The PDK used here is ASAP7 with modified .lib files: the timing, capacitance and power values were changed, while the .lef, .gds and wire RC files are unchanged. All results below are for the modified .lib, and differ from what the original PDK gives.

## config.mk

```make
export PLATFORM = asap7
export DESIGN_NAME = alu_seq_ctrl
export DESIGN_NICKNAME = d
export VERILOG_FILES = /design/src/rtl/alu_pkg.sv /design/src/rtl/alu_op_decode.sv /design/src/rtl/alu_seq_ctrl.sv
export SDC_FILE = /design/constraint.sdc
export NUM_CORES = 1
export LEC_CHECK = 0
export ABC_AREA = 1
export BUFFER_PORTS_ARGS = -buffer_cell BUFx2_ASAP7_75t_R
export CORE_MARGIN = 1
export CORE_UTILIZATION = 30
export CORNER = TC
export CTS_CLUSTER_SIZE = 10
export DETAILED_ROUTE_END_ITERATION = 7
export GPL_TIMING_DRIVEN = 0
export RECOVER_POWER = 25
export SYNTH_ARGS = -nofsm -noshare
export SYNTH_HDL_FRONTEND = slang
export SYNTH_HIERARCHICAL = 1
export SYNTH_MINIMUM_KEEP_SIZE = 0
export SYNTH_SLANG_ARGS = --single-unit
export TC_NLDM_LIB_FILES = /design/modified/asap7sc7p5t_AO_RVT_TT_nldm_211120.lib /design/modified/asap7sc7p5t_INVBUF_RVT_TT_nldm_220122.lib /design/modified/asap7sc7p5t_OA_RVT_TT_nldm_211120.lib /design/modified/asap7sc7p5t_SIMPLE_RVT_TT_nldm_211120.lib /design/modified/asap7sc7p5t_SEQ_RVT_TT_nldm_220123.lib
```

## constraint.sdc

```tcl
# times in ps, capacitances in fF
create_clock -name clk -period 400 [get_ports clk]
set_input_delay 80 -clock clk [delete_from_list [all_inputs] [get_ports clk]]
set_output_delay 80 -clock clk [all_outputs]
set_load 5 [all_outputs]
```

## src/rtl/alu_pkg.sv

```systemverilog
// Shared definitions for the ALU sequencing controller: opcodes, instruction fields,
// FSM state encoding and the error result constant.
package alu_pkg;

    localparam int unsigned OP_CMP = 0;
    localparam int unsigned OP_ADD = 1;
    localparam int unsigned OP_SUB = 2;
    localparam int unsigned OP_DIV = 3;
    localparam int unsigned OP_MUL = 4;

    localparam int unsigned INSTR_W = 12;
    localparam int unsigned OP_LSB  = 9;
    localparam int unsigned RSV_BIT = 8;
    localparam int unsigned A_MSB   = 7;
    localparam int unsigned A_LSB   = 4;
    localparam int unsigned B_MSB   = 3;
    localparam int unsigned B_LSB   = 0;

    localparam logic [7:0] ERR_RESULT = 8'hFF;

    typedef enum logic [2:0] {
        StIdle,
        StLoadA,
        StLoadB,
        StExec,
        StWait,
        StDone
    } state_e;

endpackage

```

## src/rtl/alu_op_decode.sv

```systemverilog
// Combinational opcode decoder: one-hot operation strobes gated by en, plus an illegal flag
// that reflects the opcode alone.
module alu_op_decode
    import alu_pkg::*;
#(
    parameter int unsigned OPW = 3
) (
    input  logic [OPW-1:0] opcode,
    input  logic           en,
    output logic           op_cmp,
    output logic           op_add,
    output logic           op_sub,
    output logic           op_div,
    output logic           op_mul,
    output logic           illegal
);

    always_comb begin
        op_cmp  = 1'b0;
        op_add  = 1'b0;
        op_sub  = 1'b0;
        op_div  = 1'b0;
        op_mul  = 1'b0;
        illegal = 1'b0;
        unique case (opcode)
            OPW'(OP_CMP): op_cmp = en;
            OPW'(OP_ADD): op_add = en;
            OPW'(OP_SUB): op_sub = en;
            OPW'(OP_DIV): op_div = en;
            OPW'(OP_MUL): op_mul = en;
            default:      illegal = 1'b1;
        endcase
    end

endmodule

```

## src/rtl/alu_seq_ctrl.sv

```systemverilog
// Sequencer in front of the ALU datapath: one instruction in flight, ldA/ldB/op strobes,
// Y capture and result handshake. Define ALU_SEQ_CTRL_DIVZ_EN to trap DIV with B==0.
module alu_seq_ctrl
    import alu_pkg::*;
#(
    parameter int unsigned WAIT_CYCLES = 1,
    parameter int unsigned OPW         = 3
) (
    input  logic                clk,
    input  logic                rst_n,
    input  logic                instr_valid,
    output logic                instr_ready,
    input  logic [INSTR_W-1:0]  instr,
    output logic                res_valid,
    input  logic                res_ready,
    output logic [7:0]          res_data,
    output logic                res_err,
    output logic [INSTR_W-1:0]  Datain,
    output logic                ldA,
    output logic                ldB,
    output logic                aCmp,
    output logic                aAdd,
    output logic                aSub,
    output logic                aDiv,
    output logic                aMul,
    input  logic [7:0]          Y
);

    state_e               state_q, state_d;
    logic [INSTR_W-1:0]   datain_q, datain_d;
    logic [7:0]           res_data_q, res_data_d;
    logic                 res_err_q, res_err_d;
    logic [3:0]           cnt_q, cnt_d;
    logic [OPW-1:0]       op_sel;
    logic                 illegal;

    // In IDLE the decoder screens the incoming opcode; afterwards it decodes the latched one.
    assign op_sel = (state_q == StIdle) ? instr[OP_LSB +: OPW] : datain_q[OP_LSB +: OPW];

    alu_op_decode #(
        .OPW (OPW)
    ) u_decode (
        .opcode  (op_sel),
        .en      (state_q == StExec),
        .op_cmp  (aCmp),
        .op_add  (aAdd),
        .op_sub  (aSub),
        .op_div  (aDiv),
        .op_mul  (aMul),
        .illegal (illegal)
    );

`ifdef ALU_SEQ_CTRL_DIVZ_EN
    logic divz;
    assign divz = (instr[OP_LSB +: OPW] == OPW'(OP_DIV)) && (instr[B_MSB:B_LSB] == '0);
`endif

    always_comb begin
        state_d    = state_q;
        datain_d   = datain_q;
        res_data_d = res_data_q;
        res_err_d  = res_err_q;
        cnt_d      = cnt_q;
        unique case (state_q)
            StIdle: begin
                if (instr_valid) begin
                    datain_d = instr;
                    if (illegal) begin
                        res_data_d = '0;
                        res_err_d  = 1'b1;
                        state_d    = StDone;
`ifdef ALU_SEQ_CTRL_DIVZ_EN
                    end else if (divz) begin
                        res_data_d = ERR_RESULT;
                        res_err_d  = 1'b1;
                        state_d    = StDone;
`endif
                    end else begin
                        state_d = StLoadA;
                    end
                end
            end
            StLoadA: state_d = StLoadB;
            StLoadB: state_d = StExec;
            StExec: begin
                cnt_d   = 4'(WAIT_CYCLES);
                state_d = StWait;
            end
            StWait: begin
                cnt_d = cnt_q - 4'd1;
                if (cnt_q == 4'd1) begin
                    res_data_d = Y;
                    res_err_d  = 1'b0;
                    state_d    = StDone;
                end
            end
            StDone: begin
                if (res_ready) state_d = StIdle;
            end
            default: state_d = StIdle;
        endcase
    end

    always_ff @(posedge clk or negedge rst_n) begin
        if (!rst_n) begin
            state_q    <= StIdle;
            datain_q   <= '0;
            res_data_q <= '0;
            res_err_q  <= 1'b0;
            cnt_q      <= '0;
        end else begin
            state_q    <= state_d;
            datain_q   <= datain_d;
            res_data_q <= res_data_d;
            res_err_q  <= res_err_d;
            cnt_q      <= cnt_d;
        end
    end

    // Strobes decode straight from state so an asynchronous reset drops them at once.
    assign instr_ready = (state_q == StIdle);
    assign res_valid   = (state_q == StDone);
    assign ldA         = (state_q == StLoadA);
    assign ldB         = (state_q == StLoadB);
    assign Datain      = datain_q;
    assign res_data    = res_data_q;
    assign res_err     = res_err_q;

endmodule

```

## asap7_excerpts/config.mk

```make
# Excerpt of asap7/config.mk
# The design's config.mk overrides what is set with ?=.
export DONT_USE_CELLS          = *x1p*_ASAP7* *xp*_ASAP7*
export DONT_USE_CELLS          += SDF* ICG*
export PLACE_DENSITY ?= 0.60
export MIN_ROUTING_LAYER       ?= M2
export MIN_CLK_ROUTING_LAYER   ?= M4
export MAX_ROUTING_LAYER       ?= M7
```

## asap7_excerpts/tech.lef

```lef
# Excerpt of asap7/lef/asap7_tech_1x_201209.lef
LAYER M2
  TYPE ROUTING ;
  DIRECTION HORIZONTAL ;
  WIDTH 0.018 ;
  PITCH 0.045 0.036 ;
END M2
LAYER M3
  TYPE ROUTING ;
  DIRECTION VERTICAL ;
  PITCH 0.036 ;
  WIDTH 0.018 ;
END M3
LAYER M4
  TYPE ROUTING ;
  DIRECTION HORIZONTAL ;
  PITCH 0.048 ;
  WIDTH 0.024 ;
END M4
LAYER M5
  TYPE ROUTING ;
  DIRECTION VERTICAL ;
  PITCH 0.048 ;
  WIDTH 0.024 ;
END M5
LAYER M6
  TYPE ROUTING ;
  DIRECTION HORIZONTAL ;
  PITCH 0.064 ;
  WIDTH 0.032 ;
END M6
LAYER M7
  TYPE ROUTING ;
  DIRECTION VERTICAL ;
  PITCH 0.064 ;
  WIDTH 0.032 ;
  TYPE ROUTING ;
  DIRECTION VERTICAL ;
END M7
# Excerpt of asap7/lef/asap7sc7p5t_28_R_1x_220121a.lef
SITE asap7sc7p5t
  CLASS CORE ;
  SIZE 0.054 BY 0.270 ;
END asap7sc7p5t
```

## asap7_excerpts/setRC.tcl

```tcl
# Excerpt of asap7/setRC.tcl
# kohm/um and fF/um, for estimates until the routed wires are extracted.
set_layer_rc -layer M2 -resistance 4.62311E-02 -capacitance 1.84542E-01
set_layer_rc -layer M3 -resistance 3.63251E-02 -capacitance 1.53955E-01
set_layer_rc -layer M4 -resistance 2.03083E-02 -capacitance 1.89434E-01
set_layer_rc -layer M5 -resistance 1.93005E-02 -capacitance 1.71593E-01
set_layer_rc -layer M6 -resistance 1.18619E-02 -capacitance 1.76146E-01
set_layer_rc -layer M7 -resistance 1.25311E-02 -capacitance 1.47030E-01
set_wire_rc -signal -resistance 3.23151E-02 -capacitance 1.73323E-01
set_wire_rc -clock -resistance 5.13971E-02 -capacitance 1.44549E-01
```

## asap7_excerpts/modified/cells.lib

```liberty
/* modified .lib: these are not the original PDK's values */
/* An excerpt, not the whole library; the values are the modified ones that the flow read. Cells:
   for some kinds of gate, the type with the most total area after synthesis of run 1. It also
   covers part of the worst setup path after layout of run 1. Delay tables are given for some arcs
   of that path, cut to the rows and columns near its slews and loads. Where several tables fit an
   arc's edges, the slowest sets its delay; tables that set no delay on this path are left out. The
   other tables are samples, cut to their first index points. All files have the units and
   conditions of the first. Other cells, attributes and tables are omitted. */
/* /design/modified/asap7sc7p5t_AO_RVT_TT_nldm_211120.lib (modified) */
library (asap7sc7p5t_AO_RVT_TT_nldm_211120) {
  delay_model : table_lookup;
  capacitive_load_unit (1,ff);
  leakage_power_unit : "1pW";
  time_unit : "1ps";
  voltage_unit : "1V";
  nom_voltage : 0.7;
  lu_table_template (delay_template_7x7_x1) {
    variable_1 : input_net_transition;
    variable_2 : total_output_net_capacitance;
  }
  cell (AO21x2_ASAP7_75t_R) {
    area : 0.10206;
    leakage_power () {
      value : 86.517;
    }
    pin (Y) {
      direction : output;
      function : "(A1 * A2) + (B)";
      max_capacitance : 92.16;
      timing () {
        related_pin : "B";
        timing_sense : positive_unate;
        timing_type : combinational;
        when : "(!A1 * A2)";
        cell_rise (delay_template_7x7_x1) {
          index_1 ("10, 20, 40");
          index_2 ("1.44, 2.88");
          values ( \
            "24.0774, 28.6237", \
            "28.5559, 33.0658", \
            "35.5655, 40.0368" \
          );
        }
      }
    }
    pin (A1) {
      direction : input;
      capacitance : 0.511832;
    }
    pin (A2) {
      direction : input;
      capacitance : 0.526056;
    }
    pin (B) {
      direction : input;
      capacitance : 0.52665;
    }
  }
}
/* /design/modified/asap7sc7p5t_INVBUF_RVT_TT_nldm_220122.lib (modified) */
library (asap7sc7p5t_INVBUF_RVT_TT_nldm_211120) {
  lu_table_template (delay_template_7x7_x1) {
    variable_1 : input_net_transition;
    variable_2 : total_output_net_capacitance;
  }
  cell (BUFx6f_ASAP7_75t_R) {
    area : 0.1458;
    leakage_power () {
      value : 270.12;
    }
    pin (Y) {
      direction : output;
      function : "A";
      max_capacitance : 184.32;
      timing () {
        related_pin : "A";
        timing_sense : positive_unate;
        timing_type : combinational;
        cell_rise (delay_template_7x7_x1) {
          index_1 ("20, 40");
          index_2 ("2.88, 5.76, 11.52");
          values ( \
            "28.4047, 31.8704, 37.9773", \
            "35.5828, 39.1546, 45.3286" \
          );
        }
      }
    }
    pin (A) {
      direction : input;
      capacitance : 1.17881;
    }
  }
  cell (INVx1_ASAP7_75t_R) {
    area : 0.04374;
    leakage_power () {
      value : 26.091;
    }
    pin (Y) {
      direction : output;
      function : "!A";
      max_capacitance : 46.08;
    }
    pin (A) {
      direction : input;
      capacitance : 0.526939;
    }
  }
  cell (INVx2_ASAP7_75t_R) {
    area : 0.05832;
    pin (Y) {
      direction : output;
      function : "!A";
      max_capacitance : 92.16;
      timing () {
        related_pin : "A";
        timing_sense : negative_unate;
        timing_type : combinational;
        cell_fall (delay_template_7x7_x1) {
          index_1 ("10, 20, 40, 80");
          index_2 ("1.44, 2.88");
          values ( \
            "7.52902, 10.1346", \
            "9.88294, 13.3667", \
            "12.9778, 17.7929", \
            "16.9326, 23.5933" \
          );
        }
      }
    }
    pin (A) {
      direction : input;
      capacitance : 1.01389;
    }
  }
}
/* /design/modified/asap7sc7p5t_OA_RVT_TT_nldm_211120.lib (modified) */
library (asap7sc7p5t_OA_RVT_TT_nldm_211120) {
  lu_table_template (delay_template_7x7_x1) {
    variable_1 : input_net_transition;
    variable_2 : total_output_net_capacitance;
  }
  power_lut_template (power_template_7x7_x1) {
    variable_1 : input_transition_time;
    variable_2 : total_output_net_capacitance;
  }
  cell (OAI21x1_ASAP7_75t_R) {
    area : 0.11664;
    leakage_power () {
      value : 120.473;
    }
    pin (Y) {
      direction : output;
      function : "(!A1 * !A2) + (!B)";
      max_capacitance : 46.08;
      timing () {
        related_pin : "A1";
        timing_sense : negative_unate;
        timing_type : combinational;
        cell_rise (delay_template_7x7_x1) {
          index_1 ("5, 10");
          index_2 ("0.72, 1.44");
          values ( \
            "11.5714, 14.7632", \
            "13.2704, 16.4942" \
          );
        }
      }
      internal_power () {
        related_pin : "B";
        when : "(!A1 * A2)";
        rise_power (power_template_7x7_x1) {
          index_1 ("5, 10");
          index_2 ("0.72, 1.44, 2.88");
          values ( \
            "0.319615, 0.323048, 0.328564", \
            "0.310305, 0.316522, 0.318782" \
          );
        }
      }
    }
    pin (A1) {
      direction : input;
      capacitance : 0.88992;
    }
    pin (A2) {
      direction : input;
      capacitance : 0.761998;
    }
    pin (B) {
      direction : input;
      capacitance : 1.00055;
    }
  }
}
/* /design/modified/asap7sc7p5t_SIMPLE_RVT_TT_nldm_211120.lib (modified) */
library (asap7sc7p5t_SIMPLE_RVT_TT_nldm_211120) {
  lu_table_template (delay_template_7x7_x1) {
    variable_1 : input_net_transition;
    variable_2 : total_output_net_capacitance;
  }
  power_lut_template (power_template_7x7_x1) {
    variable_1 : input_transition_time;
    variable_2 : total_output_net_capacitance;
  }
  cell (AND2x4_ASAP7_75t_R) {
    area : 0.1458;
    pin (Y) {
      direction : output;
      function : "(A * B)";
      max_capacitance : 184.32;
      timing () {
        related_pin : "B";
        timing_sense : positive_unate;
        timing_type : combinational;
        cell_rise (delay_template_7x7_x1) {
          index_1 ("10, 20, 40");
          index_2 ("2.88, 5.76");
          values ( \
            "22.6004, 26.6102", \
            "26.1824, 30.182", \
            "31.6653, 35.7651" \
          );
        }
      }
    }
    pin (A) {
      direction : input;
      capacitance : 0.818256;
    }
    pin (B) {
      direction : input;
      capacitance : 0.789134;
    }
  }
  cell (AND3x1_ASAP7_75t_R) {
    area : 0.08748;
    leakage_power () {
      value : 92.6992;
    }
    pin (Y) {
      direction : output;
      function : "(A * B * C)";
      max_capacitance : 46.08;
      internal_power () {
        related_pin : "C";
        rise_power (power_template_7x7_x1) {
          index_1 ("5, 10");
          index_2 ("0.72, 1.44");
          values ( \
            "0.0846118, 0.0883027", \
            "0.0818294, 0.0853512" \
          );
        }
      }
    }
    pin (A) {
      direction : input;
      capacitance : 0.471804;
    }
    pin (B) {
      direction : input;
      capacitance : 0.442412;
    }
    pin (C) {
      direction : input;
      capacitance : 0.441832;
    }
  }
  cell (NAND2x1_ASAP7_75t_R) {
    area : 0.08748;
    leakage_power () {
      value : 42.8807;
    }
    pin (Y) {
      direction : output;
      function : "(!A) + (!B)";
      max_capacitance : 46.08;
    }
    pin (A) {
      direction : input;
      capacitance : 0.831754;
    }
    pin (B) {
      direction : input;
      capacitance : 0.831878;
    }
  }
  cell (NAND2x2_ASAP7_75t_R) {
    area : 0.1458;
    pin (Y) {
      direction : output;
      function : "(!A) + (!B)";
      max_capacitance : 92.16;
      timing () {
        related_pin : "A";
        timing_sense : negative_unate;
        timing_type : combinational;
        cell_rise (delay_template_7x7_x1) {
          index_1 ("5, 10, 20");
          index_2 ("2.88, 5.76");
          values ( \
            "19.3489, 27.6363", \
            "21.7445, 30.2905", \
            "27.1005, 35.5771" \
          );
        }
      }
    }
    pin (A) {
      direction : input;
      capacitance : 1.61452;
    }
    pin (B) {
      direction : input;
      capacitance : 1.7132;
    }
  }
  cell (NOR2x1_ASAP7_75t_R) {
    area : 0.08748;
    leakage_power () {
      value : 61.5471;
    }
    pin (Y) {
      direction : output;
      function : "(!A * !B)";
      max_capacitance : 46.08;
      timing () {
        related_pin : "A";
        timing_sense : negative_unate;
        timing_type : combinational;
        cell_fall (delay_template_7x7_x1) {
          index_1 ("20, 40");
          index_2 ("0.72, 1.44");
          values ( \
            "19.3986, 23.3261", \
            "25.7151, 31.2257" \
          );
        }
      }
    }
    pin (A) {
      direction : input;
      capacitance : 0.971319;
    }
    pin (B) {
      direction : input;
      capacitance : 0.986665;
    }
  }
  cell (OR2x2_ASAP7_75t_R) {
    area : 0.08748;
    leakage_power () {
      value : 93.1153;
    }
    pin (Y) {
      direction : output;
      function : "(A) + (B)";
      max_capacitance : 92.16;
      timing () {
        related_pin : "A";
        timing_sense : positive_unate;
        timing_type : combinational;
        cell_rise (delay_template_7x7_x1) {
          index_1 ("5, 10");
          index_2 ("1.44, 2.88, 5.76");
          values ( \
            "25.4185, 30.0534, 38.3447", \
            "27.8422, 32.499, 40.794" \
          );
        }
      }
    }
    pin (A) {
      direction : input;
      capacitance : 0.435777;
    }
    pin (B) {
      direction : input;
      capacitance : 0.447857;
    }
  }
  cell (TIEHIx1_ASAP7_75t_R) {
    area : 0.04374;
    leakage_power () {
      value : 0.42088;
    }
    pin (H) {
      direction : output;
      function : "1";
    }
  }
}
/* /design/modified/asap7sc7p5t_SEQ_RVT_TT_nldm_220123.lib (modified) */
library (asap7sc7p5t_SEQ_RVT_TT_nldm_220123) {
  lu_table_template (delay_template_7x7) {
    variable_1 : input_net_transition;
    variable_2 : total_output_net_capacitance;
  }
  power_lut_template (passive_power_template_7x1) {
    variable_1 : input_transition_time;
  }
  cell (DFFASRHQNx1_ASAP7_75t_R) {
    area : 0.37908;
    leakage_power () {
      value : 196.217;
    }
    pin (QN) {
      direction : output;
      function : "IQN";
      max_capacitance : 46.08;
      timing () {
        related_pin : "CLK";
        timing_sense : non_unate;
        timing_type : rising_edge;
        cell_rise (delay_template_7x7) {
          index_1 ("40, 80");
          index_2 ("0.72, 1.44, 2.88");
          values ( \
            "61.9452, 67.1315, 75.668", \
            "69.8395, 75.034, 83.5705" \
          );
        }
      }
    }
    pin (CLK) {
      direction : input;
      capacitance : 0.41198;
      internal_power () {
        when : "(!D * !RESETN * !SETN * !QN)";
        rise_power (passive_power_template_7x1) {
          index_1 ("5, 10, 20");
          values ( \
            "0.256333, 0.253544, 0.248859" \
          );
        }
      }
    }
    pin (D) {
      direction : input;
      capacitance : 0.499894;
    }
    pin (RESETN) {
      direction : input;
      capacitance : 0.658413;
    }
    pin (SETN) {
      direction : input;
      capacitance : 0.960711;
    }
    ff (IQN,IQNN) {
      clear : "!SETN";
      clocked_on : "CLK";
      next_state : "!D";
      preset : "!RESETN";
    }
  }
}
```

The following results are with the modified .lib, not the original.
# Word level (Yosys, flattened, before mapping)
# Index checks and enable logic that the tools add are counted.
dict set report totals {
  register_bits 28
  in_bits 24
  out_inout_bits 30
  wordCells 48
}
dict set report classes {
  add_sub_neg 1
  eq_ne 14
  n_mux 20
  reduce_logical 8
}
# cell count
set op_table {}
lappend op_table {{8-bit 2-to-1 mux} 3}
lappend op_table {{3-bit case mux with 6 select lines} 1}
lappend op_table {{8-bit case mux with 2 select lines} 1}
lappend op_table {{3-bit 2-to-1 mux} 5}
lappend op_table {{3-bit by 2-bit == test with 1-bit output (second input constant)} 4}
lappend op_table {{3-bit == test (second input constant)} 3}
lappend op_table {{1-bit 2-to-1 mux} 8}
lappend op_table {{4-bit case mux with 2 select lines} 1}
lappend op_table {{3-bit by 1-bit == test with 1-bit output (second input constant)} 2}
lappend op_table {{3-bit zero test} 2}
lappend op_table {{2-bit inequality test (second input constant)} 3}
lappend op_table {{5-bit OR reduction} 1}
lappend op_table {{4-bit by 1-bit == test with 1-bit output (second input constant)} 1}
lappend op_table {{4-bit AND reduction} 1}
lappend op_table {{2-bit nonzero test} 2}
lappend op_table {{4-bit by 1-bit subtractor with 4-bit output (second input constant)} 1}
lappend op_table {{3-bit AND reduction} 1}
lappend op_table {{2-bit by 1-bit inequality test with 1-bit output (second input constant)} 1}
lappend op_table {{1-bit case mux with 2 select lines} 1}
lappend op_table {{2-bit AND reduction} 1}

# Depth between registers and ports, before layout
# Gate-level depths: netlist of run 1.
dict set report depth {
  word_depth 7
  ltp_mapped 12
  mapped_depth_nobuf 9
}

# By module
# Netlist of run 1, hierarchy kept.
# mod n_inst cells_each area_per_inst_um2 seq_area_each_um2
set by_module_without_submodules {}
lappend by_module_without_submodules {alu_seq_ctrl 1 157 21.797 10.614}
lappend by_module_without_submodules {alu_op_decode 1 16 1.414 0.000}

# Worst setup path after synthesis of run 1
# Ideal clock, no wire load.
dict set report synth_path {
  kind {reg2reg}
  from {register state_q[0]}
  to {register res_data_q[0], in the netlist res_data[0]}
  setup_time_ps 27.9
  t_arrival_ps 379.7
  required_time_ps 372.1
  path_slack_ps -7.6
  path_stages_with_launch 13
  n_path_buf 3
  synth_period_minus_slack_ps 407.6
  cell_sequence {DFFASRHQNx1 AND3x1 BUFx6f BUFx12f INVx1 AO21x1 OAI21x1 INVx1 NOR2x1 NOR2x1 AND3x2 BUFx6f OAI21x1}
}
dict set report synth_via {
  elab_chain_len 6
  word_cells_on_any_way 15
  cone_classes {eq/ne: 8; mux: 2; reduce/logical: 5}
}
# item line
set synth_rtl {}
lappend synth_rtl {{start, declared} alu_seq_ctrl.sv:29} ;# state_e state_q, state_d;
lappend synth_rtl {{start signal, assigned} alu_seq_ctrl.sv:106} ;# state_q <= StIdle;
lappend synth_rtl {{start signal, assigned} alu_seq_ctrl.sv:112} ;# state_q <= state_d;
lappend synth_rtl {{3-bit zero test (*)} -}
lappend synth_rtl {{named net instr_ready} alu_seq_ctrl.sv:12} ;# output logic instr_ready,
lappend synth_rtl {{3-bit 2-to-1 mux (*)} alu_seq_ctrl.sv:38} ;# assign op_sel = (state_q == StIdle) ? instr[OP_LSB +: OPW] : datain_q[OP_LSB +: OPW];
lappend synth_rtl {{named net op_sel[1]} alu_seq_ctrl.sv:34} ;# logic [OPW-1:0] op_sel;
lappend synth_rtl {{3-bit by 1-bit == test with 1-bit output, or another cell as far along} alu_op_decode.sv:25} ;# unique case (opcode)
lappend synth_rtl {{5-bit OR reduction (no source line) (*)} -}
lappend synth_rtl {{2-bit inequality test (no source line) (*)} -}
lappend synth_rtl {{4-bit AND reduction (no source line) (*)} -}
lappend synth_rtl {{end signal, assigned} alu_seq_ctrl.sv:114} ;# res_data_q <= res_data_d;
lappend synth_rtl {{end, declared} alu_seq_ctrl.sv:31} ;# logic [7:0] res_data_q, res_data_d;
# The timed path passes the listed nets; every way through them passes the cells marked *.
# A chain may end at the register's enable or synchronous reset.

# Worst setup path in the final report of run 1
dict set report layout_path {
  from {register state_q[1]}
  to {output aDiv}
}
dict set report layout_via {
  elab_chain_len 4
  word_cells_on_any_way 5
  cone_classes {eq/ne: 2; mux: 2; reduce/logical: 1}
}
# item line
set layout_rtl {}
lappend layout_rtl {{3-bit zero test} alu_seq_ctrl.sv:38}
lappend layout_rtl {{3-bit 2-to-1 mux} alu_seq_ctrl.sv:38}
lappend layout_rtl {{named net op_sel[2]} alu_seq_ctrl.sv:34}
lappend layout_rtl {{3-bit by 2-bit == test with 1-bit output} alu_op_decode.sv:25}
lappend layout_rtl {{1-bit 2-to-1 mux} alu_op_decode.sv:25}
lappend layout_rtl {{end, declared} alu_seq_ctrl.sv:24} ;# output logic aDiv,
# The timed path passes the listed nets, and every way through them passes these cells.

# The excerpt's cells in the synthesized netlist of run 1
# cell_type count total_area_um2
set synth_cells_by_type {}
lappend synth_cells_by_type {DFFASRHQNx1 28 10.614}
lappend synth_cells_by_type {AND3x1 21 1.837}
lappend synth_cells_by_type {OAI21x1 15 1.750}
lappend synth_cells_by_type {INVx1 35 1.531}
lappend synth_cells_by_type {NAND2x1 17 1.487}
lappend synth_cells_by_type {AO21x2 9 0.919}
lappend synth_cells_by_type {NOR2x1 10 0.875}
lappend synth_cells_by_type {BUFx6f 4 0.583}
lappend synth_cells_by_type {NAND2x2 4 0.583}
lappend synth_cells_by_type {INVx2 3 0.175}
lappend synth_cells_by_type {OR2x2 2 0.175}
lappend synth_cells_by_type {TIEHIx1 1 0.044}
lappend synth_cells_by_type {{types not in the excerpt (12)} 24 2.639}
lappend synth_cells_by_type {total 173 23.211}

# Worst setup path after layout of run 1, arc by arc
# Extracted parasitics: loads include the wires, and delays are computed at the effective capacitance, not at the whole load.
dict set report layout_path_start {
  kind {reg2out}
  launch_clk_at_ps 76.3
}
# cell_type pins edges wire_delay_in_ps input_slew_ps output_load_fF cell_delay_ps
set layout_path_arcs {}
lappend layout_path_arcs {DFFASRHQNx1 {CLK to QN} {rise to rise} 0.0 66.1 1.70 73.8}
lappend layout_path_arcs {BUFx6f {A to Y} {rise to rise} 0.1 28.8 3.51 32.3}
lappend layout_path_arcs {AND2x4 {B to Y} {rise to rise} 0.2 14.5 2.90 24.1}
lappend layout_path_arcs {AND3x1 {A to Y} {rise to rise} 0.3 13.1 0.59 26.2}
lappend layout_path_arcs {AO21x2 {B to Y} {rise to rise} 0.0 13.0 2.76 29.5}
lappend layout_path_arcs {INVx2 {A to Y} {rise to fall} 0.3 24.5 1.61 11.0}
lappend layout_path_arcs {NAND2x2 {A to Y} {fall to rise} 0.1 11.8 4.36 26.9}
lappend layout_path_arcs {NOR2x1 {A to Y} {rise to fall} 0.5 38.1 0.93 26.6}
lappend layout_path_arcs {BUFx3 {A to Y} {fall to fall} 0.1 25.7 5.30 41.8}
dict set report layout_capture {
  t_arrival_ps 370.7
  required_time_ps 320.0
  path_slack_ps -50.7
}

The following results are with the modified .lib, not the original.
==> results of run 1 <==
## placed cells by master, fill, tap and decap left out
master | synthesis | layout
INVx4 | 1 | 1
OAI22x1 | 2 | 2
BUFx2 | 2 | 52
INVx3 | 0 | 1
AND2x4 | 0 | 1
NOR2x1 | 10 | 10
DFFASRHQNx1 | 28 | 28
OAI21x1 | 15 | 15
AND4x1 | 1 | 1
OA31x2 | 1 | 1
OR3x1 | 1 | 1
AND2x2 | 3 | 2
INVx1 | 35 | 34
AO21x1 | 9 | 6
BUFx3 | 1 | 16
TIEHIx1 | 1 | 28
AO21x2 | 9 | 12
NAND2x2 | 4 | 4
AND3x4 | 1 | 1
OR2x2 | 2 | 2
INVx2 | 3 | 4
NAND2x1 | 17 | 17
AND3x2 | 1 | 1
BUFx6f | 4 | 5
AND3x1 | 21 | 21
## power groups by stage
stage	logic [mW]	clock network [mW]	registers, mW
2_1_floorplan	0.227	0	0.141
3_3_place_gp	0.279	0	0.143
3_5_place_dp	0.280	0	0.144
4_1_cts	0.300	0.0307	0.137
5_1_grt	0.316	0.0334	0.140
6_report	0.299	0.0295	0.138
## cell usage after synthesis, drive strengths merged
| master | count | area share, % |
|---|---|---|
| AND2 | 3 | 1.1 |
| AND3 | 23 | 9.2 |
| AND4 | 1 | 0.44 |
| AO21 | 18 | 7.3 |
| BUF | 8 | 4.6 |
| DFFASRHQN | 28 | 46 |
| INV | 39 | 7.7 |
| NAND2 | 21 | 8.9 |
| NOR2 | 10 | 3.8 |
| OA31 | 1 | 0.94 |
| OAI21 | 15 | 7.5 |
| OAI22 | 2 | 1.3 |
| OR2 | 2 | 0.75 |
| OR3 | 1 | 0.38 |
| TIEHI | 1 | 0.19 |
## per-layer routing
layer	GRT usage (%)	part of all wire [%]	up-vias
M1	-	-	693
M2	10.7	39	916
M3	9.53	44	82
M4	1.64	9.0	33
M5	2.89	7.4	0
M6	0	0	0
M7	0	0	-
## repair_timing
| item | in CTS | in global routing |
|---|---|---|
| endpoints found under the setup margin | 14 | 15 |
| hold buffers | 0 | 0 |
| gates cloned | 0 | 0 |
| gates resized for setup | 8 | 3 |
| setup buffers | 10 | 1 |
| hold endpoints to repair | 0 | 0 |
| pin swaps | 9 | 5 |
## cells by family (layout without fill, tap and decap cells)
family	after synthesis	after routing	share of synthesized area, %
flops	28	28	45.7
buf+inv	47	113	12.4
simple gates	61	61	24.6
compound gates	36	36	17.1
other cells	1	28	0.188
## path summary, 6_finish.rpt
kind,startpoint,end,slack [ps],cells past startpoint
min reg2reg,res_err,res_err,53,1
max,state_q[1],aDiv,-51,8
min in group clk,Y[6],res_data[6],29,3
max in group asynchronous,rst_n,res_data[4],332,1
max reg2reg,state_q[1],res_data[5],20,11
min,rst_n,Datain[0],29,1
## area by class of cell
| class | count | area (sq um) |
|---|---|---|
| Fill cell | 431 | 44.3 |
| Sequential cell | 28 | 10.6 |
| Multi-Input combinational cell | 97 | 9.78 |
| Timing Repair Buffer | 64 | 5.03 |
| Tap cell | 64 | 1.87 |
| Inverter | 39 | 1.81 |
| Tie cell | 28 | 1.22 |
| Buffer | 6 | 0.671 |
| Clock buffer | 3 | 0.219 |
| Clock inverter | 1 | 0.0729 |
## critical path: stages (launching register included)
cell and delay [ps]:
DFFASRHQNx1 74, BUFx6f 32, AND2x4 24, AND3x1 26
AO21x2 29, INVx2 11, NAND2x2 27, NOR2x1 27
BUFx3 42
## registers in the layout, summed over array words and instances, names as in the netlist
| name | count |
|---|---|
| res_err | 1 |
| cnt_q | 4 |
| Datain | 12 |
| res_data | 8 |
| state_q | 3 |
## per-stage QoR
stage	hold slack (ps)	power [mW]	setup WS (ps)
after CTS	28.2	0.468	-51.4
after global placement	55.5	0.422	-32.0
final	28.8	0.466	-50.7
after global routing	22.5	0.489	-71.0
after detailed placement	55.8	0.424	-31.5
after floorplan	53.7	0.368	0.418
==> run summary, run 1 <==
Status - complete, but fails checks
Failing checks - setup timing
Initial DRC count - 31
DR WL M4 - 40 microns
Post-DP Area - 30.2 sq um
Syn-to-layout area delta - 34.8%
DRT antenna net count - 0
Vias in the first global route - 1,717
Internal power - 0.237 mW
Starting Density - 30.7%
Setup violations, final - 5
CTS buffer count - 3
LEAKAGE - 15.3 nW
Clk pwr share - 6.3%
Nets - 291
Seq/Total Area, Yosys - 45.7%
I/O Buffers - 53
Worst clock skew - 10.1 ps
Worst-Margin Slew - 159 ps
Vias/cell - 5.22
Flop pwr share - 29.5%
Final Routed Wirelength - 445 microns
Final design utilization - 41.4%
Tcrit/Tclk final - 113%
Crit. End Element - output pin
Wl on M2 - 173 microns
IO Count - 54
Slew Limit Headroom - 50.3%
Sw Pwr - 0.229 mW
Max Freq - 2220 MHz
Clock latency on the worst-skew pair - 76 ps
Final instance count without filler cells - 330
Combinational fraction of design power - 64.1%
Clock Sink Count - 28
Clock Path Buffers - 2
Die Footprint - 117 sq um
Setup tns final - -238 ps
Root Driver - BUFx2
Number of synthesized register bits - 28
Min-delay worst type - in -> async
First-pass GRT wire length - 731 microns
Pwr dens - 14,900 nW/um^2
HPWL Detailed - 345 microns
Final hold vios - 0
WP data arrival - 371 ps
DRC viols - 0
CP Class - reg -> out
Post-Syn Instances - 173
Wire per inst - 1.35 microns
Core area - 75.6 sq um
Minimum clock period after layout - 451 ps
Cells after DPL - 317
CP Max Fanout - 5
Post-route design area - 31.3 sq um
CTS tree - done
Fraction of layout cells with a size suffix above 1 - 38.7%
M3 wire length - 198 microns
Post-Syn Area - 23.2 sq um
Die Y-Extent - 10.8 microns
Syn Area/Cell - 0.134 sq um
Fin. max-slew vios - 0
Max-Cap Viols - 0
Antenna diodes - 0
Global route total overflow - 0
Site Rows - 32
Critical Path RT - 320 ps
RSZ-0062 raised after global routing - true
Library cells used by synthesis - 24
H-tree depth - 1
Peak VDD IR - 0.00319 V
Switching part of the total - 49.2%
Worst setup SP type - flop
Worst-path clk slew - 66 ps
Die width - 10.8 microns
Synth warnings - 33
Gpl congestion - 0.508
Largest net degree at the start of global routing - 29
DR pass1 iterations - 4
Vias after detailed routing - 1,724
Total Routing Usage GR - 5.02%
Final WS setup - -50.7 ps
Note: power is estimated with default switching activity, not from simulation.
==> run 2, diff against run 1 <==
--- a/config.mk
+++ b/config.mk
@@ -16,7 +16,5 @@
 export RECOVER_POWER = 25
 export SYNTH_ARGS = -nofsm -noshare
 export SYNTH_HDL_FRONTEND = slang
-export SYNTH_HIERARCHICAL = 1
-export SYNTH_MINIMUM_KEEP_SIZE = 0
 export SYNTH_SLANG_ARGS = --single-unit
 export TC_NLDM_LIB_FILES = /design/modified/asap7sc7p5t_AO_RVT_TT_nldm_211120.lib /design/modified/asap7sc7p5t_INVBUF_RVT_TT_nldm_220122.lib /design/modified/asap7sc7p5t_OA_RVT_TT_nldm_211120.lib /design/modified/asap7sc7p5t_SIMPLE_RVT_TT_nldm_211120.lib /design/modified/asap7sc7p5t_SEQ_RVT_TT_nldm_220123.lib
==> constraint.sdc (replaced) <==
# times in ps, capacitances in fF
create_clock -name clk -period 513 [get_ports clk]
set_input_delay 102.6 -clock clk [delete_from_list [all_inputs] [get_ports clk]]
set_output_delay 102.6 -clock clk [all_outputs]
set_load 5 [all_outputs]
The following results are with the modified .lib, not the original.
==> run summary, run 2 <==
Status - complete, no violations
Seq/Total Area, Yosys - 48.0% (+2.3 points)
Synth top area share - 48.0% (+2.3 points)
Cells after DPL - 311 (-1.9%)
Power, Total - 0.344 mW (-26%)
Clk pwr share - 6.9% (+0.6 points)
Core area - 71.4 sq um (-5.5%)
Clock Sink Count - 28 (unchanged)
Post-synthesis xor/xnor area fraction - 0% (unchanged)
Vias after detailed routing - 1,693 (-1.8%)
Worst-path clk slew - 66 ps (about the same)
CP endpoint - aMul
Peak VDD IR - 0.00188 V (-41%)
Multi-input logic area - 8.94 sq um (-8.6%)
Setup violations, final - 0 (-5)
Synth cell count leaders - INVx1, DFFASRHQNx1, AND3x1, AO21x1, OAI21x1
Compound-gate portion of the synthesized area - 18.4% (+1.3 points)
DRC viols - 0 (unchanged)
Vias/cell - 5.37 (+2.9%)
Switching part of the total - 51.0% (+1.8 points)
CP startpoint - state_q[1]
Final Routed Wirelength - 444 microns (-0.22%)
Min-delay worst type - in -> async
Number of synthesized register bits - 28 (unchanged)
Total Routing Usage GR - 4.95% (-0.074 points)
CTS resizes - 0 (-8)
Largest family of logic cells by synthesized area - simple AND/OR/NAND/NOR gates
Largest net degree at the start of global routing - 29 (unchanged)
Post-route design area - 29.2 sq um (-6.5%)
Fraction of registers with async set/reset - 100% (unchanged)
Reg2reg path depth - 6 (-5)
Flop-to-flop setup slack - 194 ps (+173 ps)
Tcrit/Tclk final - 91.8%
Leading area contributor after synthesis - DFFASRHQNx1
Main synth FF type - DFFASRHQNx1
Antenna diodes - 0 (unchanged)
Vias in the first global route - 1,627 (-5.2%)
Pwr dens - 11,800 nW/um^2 (-21%)
Setup tns final - 0 ps (+238 ps)
Commonest non-fill, non-tap cells in the layout - BUFx2, INVx1, DFFASRHQNx1, TIEHIx1, AND3x1
Syn Area/Cell - 0.131 sq um (-2.5%)
WP data arrival - 368 ps (-3 ps)
H-tree depth - 1 (unchanged)
Syn-to-layout area delta - 32.3%
Flop pwr share - 34.9% (+5.4 points)
Clock Path Buffers - 2 (unchanged)
Adder-cell share of the synthesized area - 0% (unchanged)
Nets - 278 (-4.5%)
DRT antenna net count - 0 (unchanged)
Initial DRC count - 20 (-35%)
Gpl congestion - 0.523 (+2.8%)
Final hold vios - 0 (unchanged)
Fraction of layout cells with a size suffix above 1 - 29.6% (-9.1 points)
Internal power - 0.169 mW (-29%)
Starting Density - 31.0% (+0.24 points)
Post-CTS Setup Bufs - 0 (-10)
Slew Limit Headroom - 50.0% (-0.24 points)
Fill cells - 391 (-9.3%)
Synth warnings - 1 (-97%)
Reg-to-Reg Start - state_q[0]
Fin. max-slew vios - 0 (unchanged)
Count of buffer and inverter cells on the critical path - 2 (-1)
Minimum clock period after layout - 471 ps
Wire per inst - 1.41 microns (+4.5%)
Clock latency on the worst-skew pair - 75 ps (about the same)
CTS buffer count - 3 (unchanged)
CTS tree - done
CP Class - reg -> out
Worst path depth - 5 (-3)
Site Rows - 31 (-3.1%)
CP Max Fanout - 7 (+2)
Hold Buf Count CTS - 0 (unchanged)
LEAKAGE - 13.6 nW (-11%)
Reg area - 10.6 sq um (unchanged)
Library cells used by synthesis - 23 (-4.2%)
Combinational fraction of design power - 58.2% (-5.9 points)
Synth area leaders - DFFASRHQNx1, AND3x1, OAI21x1
Worst clock skew - 6.93 ps (-3.21 ps)
RSZ-0062 raised after global routing - false
Worst setup SP type - flop
Post-Syn Instances - 169 (-2.3%)
Crit-path leading delay family - flip-flops
Top-count cell post-synth - INVx1
HPWL Detailed - 347 microns (+0.55%)
Root Driver - BUFx2
Cells along the critical path - INVx1, AND3x1, OA21x2, AND3x1, BUFx2
Die width - 10.6 microns (-2.0%)
Max reg flops - 12 (unchanged)
Final instance count without filler cells - 315 (-4.5%)
Sw Pwr - 0.176 mW (-23%)
Max Freq - 2120 MHz
IO Count - 54 (unchanged)
Crit. End Element - output pin
Critical Path RT - 410 ps (+90 ps)
I/O Buffers - 53 (unchanged)
First-pass GRT wire length - 707 microns (-3.3%)
Die Footprint - 112 sq um (-3.9%)
Reg-to-reg endpoint - res_data[5]
CP max stage cell - DFFASRHQNx1
DR pass1 iterations - 2 (-2)
Post-Syn Area - 22.1 sq um (-4.8%)
Global route total overflow - 0 (unchanged)
Post-DP Area - 29.0 sq um (-4.0%)
Slowest stage delay, CP - 100 ps (+26 ps)
Most used cell, CP - AND3x1
Die Y-Extent - 10.6 microns (-2.0%)
Max-Cap Viols - 0 (unchanged)
Commonest non-fill, non-tap cell in the layout - BUFx2
Worst-Margin Slew - 160 ps (+0.759 ps)
Simple logic cell fraction of the synthesized area - 22.0% (-2.6 points)
run 2: worst register-to-register path, stage by stage (launching register included):
cell and delay, ps:
DFFASRHQNx1 97, AND2x4 41, NAND2x2 28, OAI21x1 29
OAI21x1 31, AOI21x1 50, OAI21x1 26
run 2: per-layer routing:
layer / GRT usage, % / vias up / routed length [microns]
M1: - / 676 / -
M2: 9.89 / 894 / 166
M3: 9.42 / 92 / 203
M4: 2.74 / 31 / 45
M5: 2.28 / 0 / 28
M6: 0 / 0 / 0
M7: 0 / - / 0
run 2: worst min-delay path by stage:
stage                startpoint          end  slack (ps)  cells past startpoint
floorplan           res_data[0]  res_data[0]          54                      1
global placement    res_data[1]  res_data[1]          55                      1
detailed placement  res_data[1]  res_data[1]          56                      1
CTS                       rst_n    Datain[4]          54                      1
global route               Y[0]  res_data[0]          51                      4
finish                    rst_n    Datain[4]          52                      1
run 2: layout make-up:
type | instances | share of cell area (%)
well taps | 62 | 6.18
multi-input cells | 90 | 30.6
tie cells | 28 | 4.19
clock buffers | 3 | 0.748
repair buffers | 53 | 13.2
clock inverters | 1 | 0.249
inverters | 45 | 6.98
plain buffers | 5 | 1.60
flip-flops and latches | 28 | 36.3
run 2: cells by family after synthesis:
group           Yosys count
simple gates             51
flops                    28
buf+inv                  50
compound gates           39
other cells               1
run 2: per-stage QoR:
| step | utilization, % | hold WS (ps) | worst slack, ps |
|---|---|---|---|
| after global routing | 41.0 | 51.3 | 25.0 |
| final | 41.0 | 51.5 | 42.3 |
| after CTS | 41.0 | 53.8 | 40.9 |
| after global placement | 40.5 | 55.2 | 135 |
| after floorplan | - | 53.8 | 172 |
| after detailed placement | 40.5 | 55.5 | 138 |
run 2: power by group through the flow:
stage	Clock [mW]	Combinational, mW	Sequential, mW
6_report	0.0237	0.200	0.120
4_1_cts	0.0246	0.203	0.120
2_1_floorplan	0	0.159	0.120
3_5_place_dp	0	0.203	0.122
5_1_grt	0.0263	0.212	0.122
3_3_place_gp	0	0.202	0.122
